File: src/rtl/db4_dwt_sched_if.sv
// Port bundle for db4_dwt_sched: sample input, lattice-engine handshake and coefficient output.
// The scheduler takes the slave view; the surrounding system (source, engine, sink) the master.
interface db4_dwt_sched_if #(
    parameter int unsigned DW = 9
);

    logic          in_valid;
    logic          in_ready;
    logic [DW-1:0] x_in;

    logic          lat_start;
    logic [DW-1:0] lat_even;
    logic [DW-1:0] lat_odd;
    logic [1:0]    lat_level;
    logic          lat_done;
    logic [DW-1:0] lat_g;
    logic [DW-1:0] lat_h;

    logic          out_valid;
    logic          out_ready;
    logic [DW-1:0] out_data;
    logic [1:0]    out_level;
    logic          out_is_approx;

    logic          err;

    modport slave (
        input  in_valid, x_in, lat_done, lat_g, lat_h, out_ready,
        output in_ready, lat_start, lat_even, lat_odd, lat_level,
               out_valid, out_data, out_level, out_is_approx, err
    );

    modport master (
        output in_valid, x_in, lat_done, lat_g, lat_h, out_ready,
        input  in_ready, lat_start, lat_even, lat_odd, lat_level,
               out_valid, out_data, out_level, out_is_approx, err
    );

endinterface

File: src/rtl/db4_dwt_sched.sv
// Multi-octave DB4 scheduler: per-octave even/odd pair buffers sharing one external lattice
// engine, deepest ready octave first. Define DB4_SCHED_ERR_EN to enable the sticky err flag.
module db4_dwt_sched #(
    parameter int unsigned LEVELS = 3,
    parameter int unsigned DW     = 9
) (
    input logic            clk,
    input logic            reset,
    db4_dwt_sched_if.slave bus
);

    localparam logic [2:0] IDLE   = 3'd0;
    localparam logic [2:0] ISSUE  = 3'd1;
    localparam logic [2:0] WAIT   = 3'd2;
    localparam logic [2:0] EMIT_D = 3'd3;
    localparam logic [2:0] EMIT_A = 3'd4;

    localparam logic [1:0] LAST = 2'(LEVELS - 1);

    logic [2:0]        state_q, state_d;
    logic [1:0]        cnt_q  [LEVELS];
    logic [DW-1:0]     pair_q [LEVELS][2];
    logic [1:0]        sel_q;
    logic [DW-1:0]     even_q, odd_q;
    logic [DW-1:0]     g_q, h_q;
    logic              rdy_q;

    logic              any_ready;
    logic [1:0]        win;
    logic              in_fire;
    logic              g_fire;
    logic              sel_last;
    logic [LEVELS-1:0] wr_en;
    logic [LEVELS-1:0] clr_en;

    assign sel_last = (sel_q == LAST);
    assign in_fire  = bus.in_valid & bus.in_ready;
    // Lowpass result moves one octave down when the detail coefficient is acknowledged.
    assign g_fire   = (state_q == EMIT_D) & bus.out_ready & ~sel_last;

    // Later (deeper) ready octaves overwrite earlier ones, so the deepest wins.
    always_comb begin
        any_ready = 1'b0;
        win       = '0;
        for (int k = 0; k < LEVELS; k++) begin
            if (cnt_q[k] == 2'd2) begin
                any_ready = 1'b1;
                win       = 2'(k);
            end
        end
    end

    always_comb begin
        wr_en    = '0;
        clr_en   = '0;
        wr_en[0] = in_fire;
        for (int k = 0; k < LEVELS; k++) begin
            clr_en[k] = (state_q == ISSUE) && (sel_q == 2'(k));
        end
        for (int k = 1; k < LEVELS; k++) begin
            if (g_fire && (sel_q == 2'(k - 1))) begin
`ifdef DB4_SCHED_ERR_EN
                wr_en[k] = (cnt_q[k] != 2'd2);
`else
                wr_en[k] = 1'b1;
`endif
            end
        end
    end

    always_comb begin
        state_d = state_q;
        case (state_q)
            IDLE:    if (any_ready) state_d = ISSUE;
            ISSUE:   state_d = WAIT;
            WAIT:    if (bus.lat_done) state_d = EMIT_D;
            EMIT_D:  if (bus.out_ready) state_d = sel_last ? EMIT_A : IDLE;
            EMIT_A:  if (bus.out_ready) state_d = IDLE;
            default: state_d = IDLE;
        endcase
    end

    always_ff @(posedge clk or negedge reset) begin
        if (!reset) begin
            for (int k = 0; k < LEVELS; k++) begin
                cnt_q[k]     <= '0;
                pair_q[k][0] <= '0;
                pair_q[k][1] <= '0;
            end
        end else begin
            for (int k = 0; k < LEVELS; k++) begin
                if (clr_en[k]) begin
                    cnt_q[k] <= '0;
                end else if (wr_en[k]) begin
                    pair_q[k][cnt_q[k][0]] <= (k == 0) ? bus.x_in : g_q;
                    cnt_q[k]               <= cnt_q[k] + 2'd1;
                end
            end
        end
    end

    always_ff @(posedge clk or negedge reset) begin
        if (!reset) begin
            state_q <= IDLE;
            rdy_q   <= 1'b0;
            sel_q   <= '0;
            even_q  <= '0;
            odd_q   <= '0;
            g_q     <= '0;
            h_q     <= '0;
        end else begin
            state_q <= state_d;
            rdy_q   <= 1'b1;
            if ((state_q == IDLE) && any_ready) begin
                sel_q  <= win;
                even_q <= pair_q[win][0];
                odd_q  <= pair_q[win][1];
            end
            if ((state_q == WAIT) && bus.lat_done) begin
                g_q <= bus.lat_g;
                h_q <= bus.lat_h;
            end
        end
    end

`ifdef DB4_SCHED_ERR_EN
    logic              err_q;
    logic              ovf_any;
    logic              stray_done;

    always_comb begin
        ovf_any = 1'b0;
        for (int k = 1; k < LEVELS; k++) begin
            if (g_fire && (sel_q == 2'(k - 1)) && (cnt_q[k] == 2'd2)) begin
                ovf_any = 1'b1;
            end
        end
    end

    assign stray_done = bus.lat_done && (state_q != WAIT);

    always_ff @(posedge clk or negedge reset) begin
        if (!reset) begin
            err_q <= 1'b0;
        end else if (stray_done || ovf_any) begin
            err_q <= 1'b1;
        end
    end

    assign bus.err = err_q;
`else
    assign bus.err = 1'b0;
`endif

    // cnt_0 == 2 only clears at the ISSUE edge, so input can never collide with the clear.
    assign bus.in_ready      = rdy_q && (cnt_q[0] != 2'd2);

    assign bus.lat_start     = (state_q == ISSUE);
    assign bus.lat_even      = even_q;
    assign bus.lat_odd       = odd_q;
    assign bus.lat_level     = sel_q;

    assign bus.out_valid     = (state_q == EMIT_D) || (state_q == EMIT_A);
    assign bus.out_data      = (state_q == EMIT_A) ? g_q : h_q;
    assign bus.out_level     = (state_q == EMIT_A) ? LAST : sel_q;
    assign bus.out_is_approx = (state_q == EMIT_A);

endmodule

File: src/flat_wrapper.sv
// flat-port wrapper written by rule: the top's interface ports become plain ports
module db4_dwt_sched_flat 
#(
    parameter int unsigned LEVELS = 3,
    parameter int unsigned DW     = 9
)
  (clk, reset, bus_in_valid, bus_x_in, bus_lat_done, bus_lat_g, bus_lat_h, bus_out_ready, bus_in_ready, bus_lat_start, bus_lat_even, bus_lat_odd, bus_lat_level, bus_out_valid, bus_out_data, bus_out_level, bus_out_is_approx, bus_err);
  db4_dwt_sched_if #(.DW(DW)) bus_i ();
  input logic clk;
  input logic reset;
  input wire logic [$bits(bus_i.in_valid)-1:0] bus_in_valid;
  input wire logic [$bits(bus_i.x_in)-1:0] bus_x_in;
  input wire logic [$bits(bus_i.lat_done)-1:0] bus_lat_done;
  input wire logic [$bits(bus_i.lat_g)-1:0] bus_lat_g;
  input wire logic [$bits(bus_i.lat_h)-1:0] bus_lat_h;
  input wire logic [$bits(bus_i.out_ready)-1:0] bus_out_ready;
  output wire logic [$bits(bus_i.in_ready)-1:0] bus_in_ready;
  output wire logic [$bits(bus_i.lat_start)-1:0] bus_lat_start;
  output wire logic [$bits(bus_i.lat_even)-1:0] bus_lat_even;
  output wire logic [$bits(bus_i.lat_odd)-1:0] bus_lat_odd;
  output wire logic [$bits(bus_i.lat_level)-1:0] bus_lat_level;
  output wire logic [$bits(bus_i.out_valid)-1:0] bus_out_valid;
  output wire logic [$bits(bus_i.out_data)-1:0] bus_out_data;
  output wire logic [$bits(bus_i.out_level)-1:0] bus_out_level;
  output wire logic [$bits(bus_i.out_is_approx)-1:0] bus_out_is_approx;
  output wire logic [$bits(bus_i.err)-1:0] bus_err;
  assign bus_i.in_valid = bus_in_valid;
  assign bus_i.x_in = bus_x_in;
  assign bus_i.lat_done = bus_lat_done;
  assign bus_i.lat_g = bus_lat_g;
  assign bus_i.lat_h = bus_lat_h;
  assign bus_i.out_ready = bus_out_ready;
  assign bus_in_ready = bus_i.in_ready;
  assign bus_lat_start = bus_i.lat_start;
  assign bus_lat_even = bus_i.lat_even;
  assign bus_lat_odd = bus_i.lat_odd;
  assign bus_lat_level = bus_i.lat_level;
  assign bus_out_valid = bus_i.out_valid;
  assign bus_out_data = bus_i.out_data;
  assign bus_out_level = bus_i.out_level;
  assign bus_out_is_approx = bus_i.out_is_approx;
  assign bus_err = bus_i.err;
  db4_dwt_sched #(.LEVELS(LEVELS), .DW(DW)) u_core (.clk(clk), .reset(reset), .bus(bus_i));
endmodule
File: config.mk
export PLATFORM = ihp-sg13g2
export DESIGN_NAME = db4_dwt_sched_flat
export DESIGN_NICKNAME = d
export VERILOG_FILES = /design/src/rtl/db4_dwt_sched_if.sv /design/src/rtl/db4_dwt_sched.sv /design/src/flat_wrapper.sv
export SDC_FILE = /design/constraint.sdc
export NUM_CORES = 1
export LEC_CHECK = 0
export ABC_AREA = 1
export CAP_MARGIN = 20
export CORE_UTILIZATION = 55
export DETAILED_ROUTE_END_ITERATION = 8
export DONT_BUFFER_PORTS = 1
export PLACE_DENSITY = 0.81
export SLEW_MARGIN = 40
export SYNTH_ARGS = -nofsm -noshare
export SYNTH_HDL_FRONTEND = slang
export SYNTH_SLANG_ARGS = --single-unit
File: constraint.sdc
create_clock -name clk -period 1.2 [get_ports clk]
set_input_delay 0.06 -clock clk [delete_from_list [all_inputs] [get_ports clk]]
set_output_delay 0.06 -clock clk [all_outputs]
set_load 0.005 [all_outputs]
# Word-level counts from Yosys, hierarchy flattened
# Index checks and enable logic that the tools add are counted.
[word_totals] out_inout_bits=36 regBits=102
[op_classes] muxes=33 reduce_logical=21 order_cmp=7 add_sub_neg=3 n_bitwise=11 eq_ne=14
[op_table] op="$bwmux 18" count=3
[op_table] op="$bmux 18 s2" count=1
[op_table] op="$mux 18" count=2
[op_table] op="$mux 9" count=4
[op_table] op="$demux 9 s1" count=3
[op_table] op="$mux 2" count=8
[op_table] op="$mux 3" count=5
[op_table] op="$pmux 3 s5" count=1
[op_table] op="$logic_and 1x1->1" count=11
[op_table] op="$eq 2x2->1 const B" count=4
[op_table] op="$ne 2x2->1 const B" count=4
[op_table] op="$add 2x1->2 const B" count=3
[op_table] op="$eq 3x2->1 const B" count=2
[op_table] op="$ge 2x2->1 const B" count=3
[op_table] op="$lt 2x1->1 const B" count=3
[op_table] op="$mux 1" count=6
[op_table] op="$not 1->2" count=3
[op_table] op="$reduce_and 2->1" count=3
[op_table] op="$reduce_bool 2->1" count=3
[op_table] op="$not 1->1" count=4
[op_table] op="$reduce_and 4->1" count=1
[op_table] op="$and 1x1->1" count=3
[op_table] op="$eq 3x1->1 const B" count=1
[op_table] op="$eq 3x3->1 const B" count=1
[op_table] op="other kinds (7)" count=7

# Longest topological paths before layout
# Gate-level depths: netlist of the first run.
[depth] word_depth=7 ltp_mapped=10 ltp_nobuf=7

# Least setup slack after synthesis of the first run
# No wires, ideal clock.
[synth_path] path_type="flip-flop to flip-flop" from="register u_core.state_q[2]" to="register u_core.g_q[0]" path_stages_with_launch=7 path_slack_ns=0.117 synth_period_minus_slack_ns=1.083 t_required_ns=1.078 arrival_time_ns=0.961 cell_sequence="dfrbpq_1 -> buf_2 -> nor2_1 -> nand3_1 -> buf_1 -> buf_1 -> mux2_1"
[synth_via] elab_chain_cells=2
[synth_lines] element="start: declaration" line_no="db4_dwt_sched.sv:20" text="logic [2:0] state_q, state_d;"
[synth_lines] element="start signal: assignment" line_no="db4_dwt_sched.sv:112" text="state_q <= state_d;"
[synth_lines] element="$eq 3x2->1" line_no="db4_dwt_sched.sv:119" text="if ((state_q == WAIT) && bus.lat_done) begin"
[synth_lines] element="$logic_and 1x1->1" line_no="db4_dwt_sched.sv:119"
[synth_lines] element="end signal: assignment" line_no="db4_dwt_sched.sv:120" text="g_q <= bus.lat_g;"
[synth_lines] element="end: declaration" line_no="db4_dwt_sched.sv:25" text="logic [DW-1:0] g_q, h_q;"
# No other way between the ends.
# A chain may end at the register's enable or synchronous reset.

# Worst setup path after layout of the first run
[layout_path] from="register u_core.state_q[0]" to="register u_core.pair_q[10] (netlist name)"
[layout_via] elab_chain_cells=6 word_cells_on_any_way=9
[layout_lines] element="$eq 3x2->1" line_no="db4_dwt_sched.sv:39" text="assign g_fire = (state_q == EMIT_D) & bus.out_ready & ~sel_last;"
[layout_lines] element="$and 1x1->1 (2 in a row)" line_no="db4_dwt_sched.sv:39"
[layout_lines] element="$logic_and 1x1->1" line_no="db4_dwt_sched.sv:61" text="if (g_fire && (sel_q == 2'(k - 1))) begin"
[layout_lines] element="$mux 1" line_no="db4_dwt_sched.sv:61"
[layout_lines] element="$reduce_and 2->1 (no source line) (*)"
[layout_lines] element="end signal: indexed assignment" line_no="db4_dwt_sched.sv:95" text="pair_q[k][cnt_q[k][0]] <= (k == 0) ? bus.x_in : g_q;"
[layout_lines] element="end: declaration" line_no="db4_dwt_sched.sv:22" text="logic [DW-1:0] pair_q [LEVELS][2];"
# Every way passes the cells marked *; elsewhere a longest branch is shown, timed or not.

==> metrics.md, run 1 <==
| Metric | Value |
|---|---|
| Total gr overflow | `0` |
| Yosys warnings | `1` |
| Sw Ratio | `0.256` |
| Hold crit path type | `in2async` |
| Ant. Diodes | `0` |
| CP Data Arrival Time | `1.34 ns` |
| 1st-iter DRT viols | `242` |
| CTS tree | `built` |
| Share of the synthesized area in the top cell type | `0.574` |
| Initial antenna violation count | `0` |
| RR Startpoint | `u_core.state_q[0]` |
| Largest net degree at the start of global routing | `between 100 and 150` |
| Final instance area | `9990 µm²` |
| Starting Density | `0.575` |
| Gp weighted congestion | `roughly 0.5` |
| Seq cells post-synth | `about 100` |
| NumNets Final | `between 600 and 700` |
| Post-DP HPWL | `between 10,000 and 15,000 µm` |
| First-pass GRT wire length | `25,500 µm` |
| Routed wire per std cell | `25.5 µm` |
| Worst-path cell chain | `nand3_1 -> buf_4 -> nor4_2 -> buf_2 -> buf_1 -> nand3_1 -> nand2_1` |
| P_int | `8.95 mW` |
| Die Span X | `between 150 and 200 µm` |
| Flop pwr share | `0.609` |
| Status | `finished with violations` |
| R2R Setup Slk | `0.08 ns` |
| CTS sink count | `102` |
| Post-placement cell count | `564` |
| Placement Cell Area | `8940 µm²` |
| CTS H-tree depth | `4` |
| Drt pass-1 iters | `4` |
| Worst hold margin | `-0.170 ns` |
| Post-synthesis area per instance | `16.2 µm²` |
| Power, Total | `12.0 mW` |
| DR vias | `roughly 3,800` |
| Syn Nets | `between 500 and 600` |
| Failing checks | `negative hold slack, max-fanout violations` |
| Peak VDD IR | `between 30,000 and 40,000 µV` |
| # fillers | `roughly 700` |
| Hold-fix buffers, CTS | `29` |
| R2r endpoint | `u_core.pair_q[10]` |
| Final core occ | `0.659` |
| Slowest cell on the critical path | `dfrbpq_1` |
| Post-synth top area cell | `dfrbpq_1` |
| Gate Count Post-Synth | `~540` |
| Reg clk slew, reported paths | `0.04 ns` |
| Number of max-cap violations | `0` |
| PD cells | `1200 nW/µm²` |
| Startpoint Class | `register` |
| Final hold violations | `102` |
| Fraction of layout cells with a size suffix above 1 | `0.0808` |
| Pins over their fanout limit | `1` |
| Multi-input gate area | `3210 µm²` |
| Clock buffer depth | `2` |
| Dpl ws | `between 0.003 and 0.004 ns` |
| Final WS setup | `slightly below 0.08 ns` |
| GRT Overall Usage | `0.0859` |
| Vias in the first global route | `3,865` |
| CP endpoint kind | `register` |
| Die area | `approximately 26,000 µm²` |
| Final wirelength | `roughly 16,000 µm` |
| Register Area | `5000 µm²` |
| Synth Cell Area | `8710 µm²` |
| Synth top area cells | `dfrbpq_1 (57%), nand2_1 (15%), nand3_1 (7.2%)` |
| Top delay family on crit path | `simple AND/OR/NAND/NOR gates` |
| CP peak stage delay | `0.25 ns` |
| CP max FO | `7` |
| Critical path type | `reg2reg` |
| Final cell count without fillers | `631` |
| Cell Rows | `32` |
| Distinct cells, synth | `22` |
| Slew headroom | `0.909` |
| Max-slew violations | `0` |
| Setup TNS | `0 ns` |
| Worst R2R Path Depth | `7` |
| Die Y | `161 µm` |
| Setup violations, final | `0` |
| Ports | `68` |
| CTS Buf Count | `17` |
| Worst EP required | `1.42 ns` |
| P_leak | `384 nW` |
| Core area | `between 15,000 and 20,000 µm²` |
| FMAX | `892 MHz` |
| Fin crit share | `0.934` |
| # DRC | `0` |
| Post-route ant nets | `0` |
| CTS Root Cell | `buf_4` |
| Combinational power share | `0.236` |
| Least-Margin Pin Slew | `0.227 ns` |
| Area growth syn-to-layout | `14.7%` |
| CP bufs+invs | `3` |
| Clock latency on the worst-skew pair | `0.34 ns` |
| Drt via density | `~6.0` |
| Clock period minus worst slack | `1.12 ns` |
| Final Skew | `0.00566 ns` |
| Psw | `slightly above 3 mW` |
| Port bufs | `0` |
| Most used cell, CP | `nand3_1` |
| Tapcells | `0` |
| Seq/Total Area, Yosys | `0.574` |
| Clock network power share | `0.155` |
-- cells in the final DEF (no fill, tap or decap), types with 3 or more instances in the layout --
| cell | netlist | routed |
|---|---|---|
| a21oi_1 | 3 | 3 |
| mux2_1 | 27 | 27 |
| dfrbpq_1 | 102 | 100 |
| nand2_1 | 179 | 177 |
| a22oi_1 | 4 | 4 |
| buf_4 | 0 | 6 |
| dlygate4sd3_1 | 0 | 29 |
| nand2b_1 | 14 | 14 |
| buf_1 | 18 | 47 |
| nor3_1 | 4 | 4 |
| nand4_1 | 9 | 9 |
| nand2_2 | 3 | 5 |
| nand3_1 | 69 | 69 |
| o21ai_1 | 24 | 24 |
| buf_2 | 13 | 15 |
| nor2_1 | 13 | 12 |
| buf_8 | 0 | 18 |
| inv_1 | 45 | 55 |
-- final cells by class --
cell class / instances / area share
tie cells: 2 / 0.00145
inverters: 46 / 0.0252
multi-input cells: 356 / 0.321
clock inverters: 10 / 0.00545
clock buffers: 17 / 0.0392
flip-flops and latches: 102 / 0.500
repair buffers: 98 / 0.107
-- registers in the layout, indices dropped and copies added (netlist names) --
| register | count |
|---|---|
| u_core.pair_q | 54 |
| u_core.bus.lat_even | 9 |
| u_core.bus.lat_odd | 9 |
| u_core.g_q | 9 |
| u_core.h_q | 9 |
| u_core.cnt_q | 6 |
| u_core.state_q | 3 |
| u_core.bus.lat_level | 2 |
| u_core.rdy_q | 1 |
-- kinds of logic after synthesis --
family                 after synthesis  share of synthesized area
XOR/XNOR                             2                    0.00333
buffers and inverters               77                     0.0575
other                                2                    0.00167
AND/OR/NAND/NOR                    296                      0.275
multiplexers                        27                     0.0562
AO/OA/AOI/OAI                       31                     0.0331
flip-flops                         102                      0.574
-- metal layers --
layer   track usage  routed length (µm)  vias to the layer above
Metal2        0.214                8230                     1726
Metal4     0.000350                 553                        0
Metal5            0                   0                        -
Metal1            -                   -                     1985
Metal3        0.138                7290                       77
-- synth_stat cells --
master    number
a21oi_1        3
a22oi_1        4
buf_1         18
buf_2         13
dfrbpq_1     102
inv_1         45
inv_2          1
mux2_1        27
nand2_1      179
nand2_2        3
nand2b_1      14
nand3_1       69
nand4_1        9
nor2_1        13
nor2b_1        2
nor3_1         4
nor3_2         1
nor4_2         2
o21ai_1       24
tiehi          1
tielo          1
xor2_1         2
-- power by group through the flow --
| stage | logic, mW | clock network (mW) | registers, mW |
|---|---|---|---|
| 2_1_floorplan | 1.99 | 0 | 7.08 |
| 3_3_place_gp | 2.54 | 0 | 7.33 |
| 3_5_place_dp | 2.67 | 0 | 7.36 |
| 4_1_cts | 2.75 | 1.88 | 7.34 |
| 5_1_grt | 3.20 | 2.03 | 7.47 |
| 6_report | 2.84 | 1.87 | 7.32 |
-- worst max path at each step --
stage,start,to,slack (ns),cells after the start
2_1_floorplan,u_core.state_q[2],u_core.g_q[0],0.12,6
3_3_place_gp,u_core.state_q[1],u_core.pair_q[6],0.07,6
3_5_place_dp,u_core.state_q[1],u_core.pair_q[6],0.003,6
4_1_cts,u_core.cnt_q[1],u_core.bus.lat_even[0],0.005,8
5_1_grt,u_core.state_q[0],u_core.pair_q[53],-0.002,9
6_report,u_core.state_q[0],u_core.pair_q[10],0.08,7
-- what timing repair did --
action	4_1_cts	5_1_grt
endpoints found under the setup margin	18	76
pin swaps	1	3
resized for setup	3	10
setup buffers	2	9
hold endpoints to repair	142	102
Power figures use the tool's default switching activity.
==> run 2: changes to the inputs <==
--- a/config.mk
+++ b/config.mk
@@ -7,6 +7,7 @@
 export LEC_CHECK = 0
 export ABC_AREA = 1
 export CAP_MARGIN = 20
+export CORE_ASPECT_RATIO = 1.4
 export CORE_UTILIZATION = 55
 export DETAILED_ROUTE_END_ITERATION = 8
 export DONT_BUFFER_PORTS = 1
==> metrics.md, run 2 (synthesis results as in run 1) <==
| Metric | Value |
|---|---|
| Status | `finished with violations` |
| Failing checks | `negative hold slack, max-fanout violations` |
| Vias in the first global route | `between 3,000 and 4,000` |
| Clock latency on the worst-skew pair | `0.30 ns` |
| Final core occ | `0.656` |
| Port bufs | `0` |
| Ant. Diodes | `0` |
| R2R Setup Slk | `0.03 ns` |
| CTS H-tree depth | `4` |
| Most frequent cells in the layout | `nand2_1 (177), dfrbpq_1 (99), nand3_1 (69)` |
| Final hold violations | `around 100` |
| 1st-iter DRT viols | `297` |
| Total gr overflow | `0` |
| Dpl ws | `-0.0189 ns` |
| PD cells | `1280 nW/µm²` |
| Drt pass-1 iters | `4` |
| Ports | `68` |
| Final cell count without fillers | `620` |
| Post-placement cell count | `~560` |
| P_leak | `414 nW` |
| Fin crit share | `0.971` |
| Clock period minus worst slack | `1.17 ns` |
| Metal2 WL | `slightly below 9000 µm` |
| Startpoint Class | `register` |
| RR Startpoint | `u_core.state_q[2]` |
| Slew headroom | `0.920` |
| Reg clk slew, reported paths | `around 0.03 ns` |
| Post-DP HPWL | `about 12,000 µm` |
| Die Y | `roughly 180 µm` |
| Gp weighted congestion | `0.529` |
| CTS Buf Count | `17` |
| Initial antenna violation count | `0` |
| GRT Overall Usage | `0.0869` |
| Starting Density | `0.557` |
| Max reg flops | `54` |
| CTS tree | `built` |
| Top reg by flops | `u_core.pair_q` |
| Max-slew violations | `0` |
| Die Span X | `141 µm` |
| CP max FO | `8` |
| NumNets Final | `644` |
| Number of max-cap violations | `0` |
| Final WS setup | `0.0342 ns` |
| Routed length on Metal3 | `around 6300 µm` |
| Cell Rows | `39` |
| Worst hold margin | `-0.121 ns` |
| Clock buffer depth | `2` |
| Hold crit path type | `in2async` |
| Die area | `26,000 µm²` |
| CTS Root Cell | `buf_8` |
| Peak VDD IR | `20,900 µV` |
| Commonest non-fill, non-tap cell in the layout | `nand2_1` |
| WL Metal4 | `roughly 700 µm` |
| Worst R2R Path Depth | `8` |
| Least-Margin Pin Slew | `0.200 ns` |
| Fraction of layout cells with a size suffix above 1 | `0.0774` |
| Post-route ant nets | `0` |
| Final wirelength | `15,900 µm` |
| RSZ-0062 raised after global routing | `yes` |
| R2r endpoint | `u_core.pair_q[19]` |
| Tapcells | `0` |
| CP endpoint kind | `register` |
| # DRC | `0` |
| Routed wire per std cell | `25.7 µm` |
| Drt via density | `6.05` |
| CP Data Arrival Time | `1.35 ns` |
| Final Skew | `0.0204 ns` |
| Hold-fix buffers, CTS | `27` |
| DR vias | `3,748` |
| Area growth syn-to-layout | `17.7%` |
| FMAX | `~860 MHz` |
| CTS sink count | `102` |
| Setup TNS | `0 ns` |
| Largest net degree at the start of global routing | `103` |
| Setup violations, final | `0` |
| Core area | `around 16,000 µm²` |
| Pins over their fanout limit | `1` |
| Critical path type | `reg2reg` |
| First-pass GRT wire length | `25,200 µm` |
| Worst EP required | `1.38 ns` |
==> run 2: cell count changes in the layout (fill, tap and decap cells not counted) <==
cell and delta:
buf_16 +16, buf_8 -15, buf_1 -5, buf_2 -5
dlygate4sd3_1 -2, dfrbpq_1 -1, dfrbpq_2 +1
==> run 2: layout make-up <==
type	instances	area, µm²
fill	726	5390
clock buffer	17	749
multi-input combinational	356	3210
sequential	102	5000
inverter	46	252
timing repair buffer	87	971
tie	2	14.5
clock inverter	10	54.4
==> run 2: repair_timing <==
item,CTS,global route
endpoints found under the hold margin,138,95
endpoints found under the setup margin,19,56
pin swaps,1,0
resized for setup,1,11
setup buffers,1,3
==> run 2: layer usage <==
layer	track usage	part of all wire	vias to the layer above
Metal5	0	0	-
Metal2	0.240	0.56	1677
Metal3	0.118	0.39	106
Metal4	0.00264	0.044	0
Metal1	-	-	1965
==> run 2: power by group <==
group	switching, mW	total (mW)	internal (mW)
clock network	0.972	2.99	2.02
registers	0.721	7.36	6.64
logic	1.54	2.81	1.27
==> run 2: worst max-delay path by stage <==
stage                       from                 to  cells past startpoint
2_1_floorplan  u_core.state_q[2]      u_core.g_q[0]                      6
3_3_place_gp   u_core.state_q[1]  u_core.pair_q[34]                      6
3_5_place_dp   u_core.state_q[1]  u_core.pair_q[34]                      6
4_1_cts        u_core.state_q[1]    bus_out_data[6]                      4
5_1_grt        u_core.state_q[2]  u_core.pair_q[27]                      8
6_report       u_core.state_q[2]  u_core.pair_q[19]                      8
==> run 2: critical path, cell delays in order, from the launching register on <==
cell and delay (ns):
dfrbpq_2 0.21, inv_1 0.04, nand3_1 0.09, buf_4 0.10, nor4_2 0.12, buf_2 0.16, buf_1 0.17, nand3_1 0.11
nand2_1 0.06
==> run 2: per-stage QoR <==
step	cell area [µm²]	power (mW)
2_1_floorplan	8710	9.07
3_5_place_dp	8940	10.1
3_3_place_gp	8940	9.91
6_report	10300	13.2
5_1_grt	10300	13.8
4_1_cts	10200	13.2
==> run 3: changes to the inputs <==
--- a/config.mk
+++ b/config.mk
@@ -5,7 +5,6 @@
 export SDC_FILE = /design/constraint.sdc
 export NUM_CORES = 1
 export LEC_CHECK = 0
-export ABC_AREA = 1
 export CAP_MARGIN = 20
 export CORE_ASPECT_RATIO = 1.4
 export CORE_UTILIZATION = 55
==> constraint.sdc (replaced) <==
create_clock -name clk -period 1.5 [get_ports clk]
set_input_delay 0.075 -clock clk [delete_from_list [all_inputs] [get_ports clk]]
set_output_delay 0.075 -clock clk [all_outputs]
set_load 0.005 [all_outputs]
==> metrics.md, run 3 <==
| Metric | Value |
|---|---|
| Reg clk slew, reported paths | `0.03 ns` |
| Fin crit share | `0.904` |
| Starting Density | `0.563` |
| Post-route ant nets | `0` |
| NumNets Final | `420` |
| Cell Rows | `38` |
| Setup TNS | `0 ns` |
| Slew headroom | `0.888` |
| Simple-gate share of the synthesized area | `0.0539` |
| CP peak stage delay | `0.22 ns` |
| Core area | `14,900 µm²` |
| WL Metal4 | `416 µm` |
| XOR/XNOR share of the synthesized area | `0.00520` |
| GRT Overall Usage | `0.0816` |
| Dpl ws | `0.186 ns` |
| Status | `finished with violations` |
| Drt via density | `6.99` |
| Slowest cell on the critical path | `dfrbpq_1` |
| Top FF cell, synth | `dfrbpq_1` |
| Largest net degree at the start of global routing | `between 100 and 150` |
| Initial antenna violation count | `0` |
| Gate Count Post-Synth | `327` |
| CP max FO | `8` |
| Total gr overflow | `0` |
| CTS Buf Count | `17` |
| Ant. Diodes | `0` |
| Routed length on Metal3 | `6210 µm` |
| Worst EP required | `1.42 ns` |
| FMAX | `between 700 and 800 MHz` |
| Routed wire per std cell | `about 37 µm` |
| CP Data Arrival Time | `1.28 ns` |
| Top reg by flops | `u_core.pair_q` |
| Port bufs | `0` |
| Hold crit path type | `in2async` |
| First-pass GRT wire length | `~22,000 µm` |
| Failing checks | `max-fanout violations` |
| Clock period minus worst slack | `about 1.4 ns` |
| Die area | `25,200 µm²` |
| Final WS setup | `0.144 ns` |
| Post-synthesis area per instance | `25.6 µm²` |
| Max-slew violations | `0` |
| # DRC | `0` |
| Max reg flops | `54` |
| Worst-path cell chain | `buf_1 -> nor2_2 -> nand2_2 -> buf_2 -> mux2_1` |
| DR vias | `~2,800` |
| Setup violations, final | `0` |
| 1st-iter DRT viols | `173` |
| Drt pass-1 iters | `4` |
| Compound-cell area share of the yosys netlist | `0.0154` |
| Tapcells | `0` |
| Post-DP HPWL | `between 10,000 and 15,000 µm` |
| Final wirelength | `14,800 µm` |
| Die Span X | `139 µm` |
| CTS H-tree depth | `4` |
| CP endpoint kind | `output pin` |
| Commonest non-fill, non-tap cell in the layout | `mux2_1` |
| Seq/Total Area, Yosys | `0.596` |
| Post-synthesis mux area share | `0.288` |
| Clock buffer depth | `2` |
| Pins over their fanout limit | `3` |
| P_leak | `409 nW` |
| Vias in the first global route | `2,854` |
| CTS sink count | `around 100` |
| Synth Cell Area | `8380 µm²` |
| Syn Nets | `359` |
| Distinct cells, synth | `31` |
| Number of max-cap violations | `0` |
| Peak VDD IR | `24,700 µV` |
| Final Skew | `0.0121 ns` |
| Area growth syn-to-layout | `15.9%` |
| Commonest cells in the netlist | `mux2_1 (133), dfrbpq_1 (102), buf_2 (9)` |
| Yosys warnings | `1` |
| Metal2 WL | `8170 µm` |
| Ports | `68` |
| CTS tree | `built` |
| Post-synth top area cell | `dfrbpq_1` |
| Gp weighted congestion | `0.554` |
| Clock latency on the worst-skew pair | `around 0.30 ns` |
| Least-Margin Pin Slew | `0.281 ns` |
| PD cells | `roughly 1100 nW/µm²` |
| Largest family of logic cells by synthesized area | `multiplexers` |
| Share of the synthesized area in the top cell type | `0.596` |
| Synth top area cells | `dfrbpq_1 (60%), mux2_1 (29%), buf_8 (1.1%)` |
| CTS Root Cell | `buf_8` |
| RSZ-0062 raised after global routing | `no` |
| Die Y | `181 µm` |
| Seq cells post-synth | `102` |
| Fraction of layout cells with a size suffix above 1 | `0.0631` |
| Final hold violations | `0` |
| Startpoint Class | `register` |
| Critical path type | `reg2out` |
| Most frequent cells in the layout | `mux2_1 (133), dfrbpq_1 (102), dlygate4sd3_1 (32)` |
| Most instantiated library cell after synthesis | `mux2_1` |
## run 3: worst max-delay path, delay by kind of cell (launching register included)
kind	cells	cell delay, ns
and+or+nand+nor	2	0.27
DFF	1	0.22
buffers and inverters	2	0.32
muxes	1	0.18
## run 3: metal layers
layer | part of all wire | GRT usage
Metal5 | 0 | 0
Metal4 | 0.028 | 0
Metal3 | 0.42 | 0.116
Metal2 | 0.55 | 0.223
## run 3: kinds of logic (layout without fill, tap and decap cells)
logic type,after synthesis,after routing
simple gates,49,49
mux,133,133
xor+xnor,3,3
other cells,2,2
compound gates,13,13
flops,102,102
buf+inv,25,94
## run 3: final cells by class
cell class | count | area [µm²]
clock buffer | 17 | 749
clock inverter | 10 | 54.4
fill | 649 | 5190
inverter | 5 | 27.2
multi-input combinational | 198 | 3040
sequential | 102 | 5000
tie | 2 | 14.5
timing repair buffer | 62 | 822
## run 3: final timing paths
check / endpoint / slack, ns / from / depth (start not counted)
max: bus_out_data[1] / 0.14 / u_core.state_q[1] / 5
min: u_core.pair_q[42] / 0.001 / reset / 1
max reg2reg: u_core.bus.lat_even[2] / 0.14 / u_core.state_q[1] / 6
min reg2reg: u_core.pair_q[8] / 0.32 / u_core.pair_q[8] / 1
max in group asynchronous: u_core.rdy_q / 0.61 / reset / 3
min in group clk: u_core.state_q[0] / 0.04 / bus_lat_done / 4
## run 3: power by group
group | total [mW] | internal (mW) | switching [mW]
Combinational | 2.34 | 1.46 | 0.875
Sequential | 6.04 | 5.42 | 0.618
Clock | 2.40 | 1.62 | 0.784
## run 3: timing repair
item	in CTS	in global routing
cloned	0	0
hold buffers	29	5
gates resized for setup	1	1
setup buffers	0	0
endpoints found under the hold margin	116	64
setup endpoints to repair	5	7
## run 3: stage by stage
| step | instances | cell area, µm² | power (mW) | hold WS [ns] | utilization |
|---|---|---|---|---|---|
| detailed placement | 335 | 8280 | 8.33 | 0.168 | 0.556 |
| global route | 396 | 9710 | 11.2 | 0.0277 | 0.652 |
| finish | 396 | 9710 | 10.8 | 0.00142 | 0.652 |
| CTS | 391 | 9560 | 10.8 | -0.0679 | 0.642 |
| floorplan | 327 | 8380 | 7.80 | 0.157 | - |
| global placement | 335 | 8280 | 8.22 | 0.171 | 0.556 |
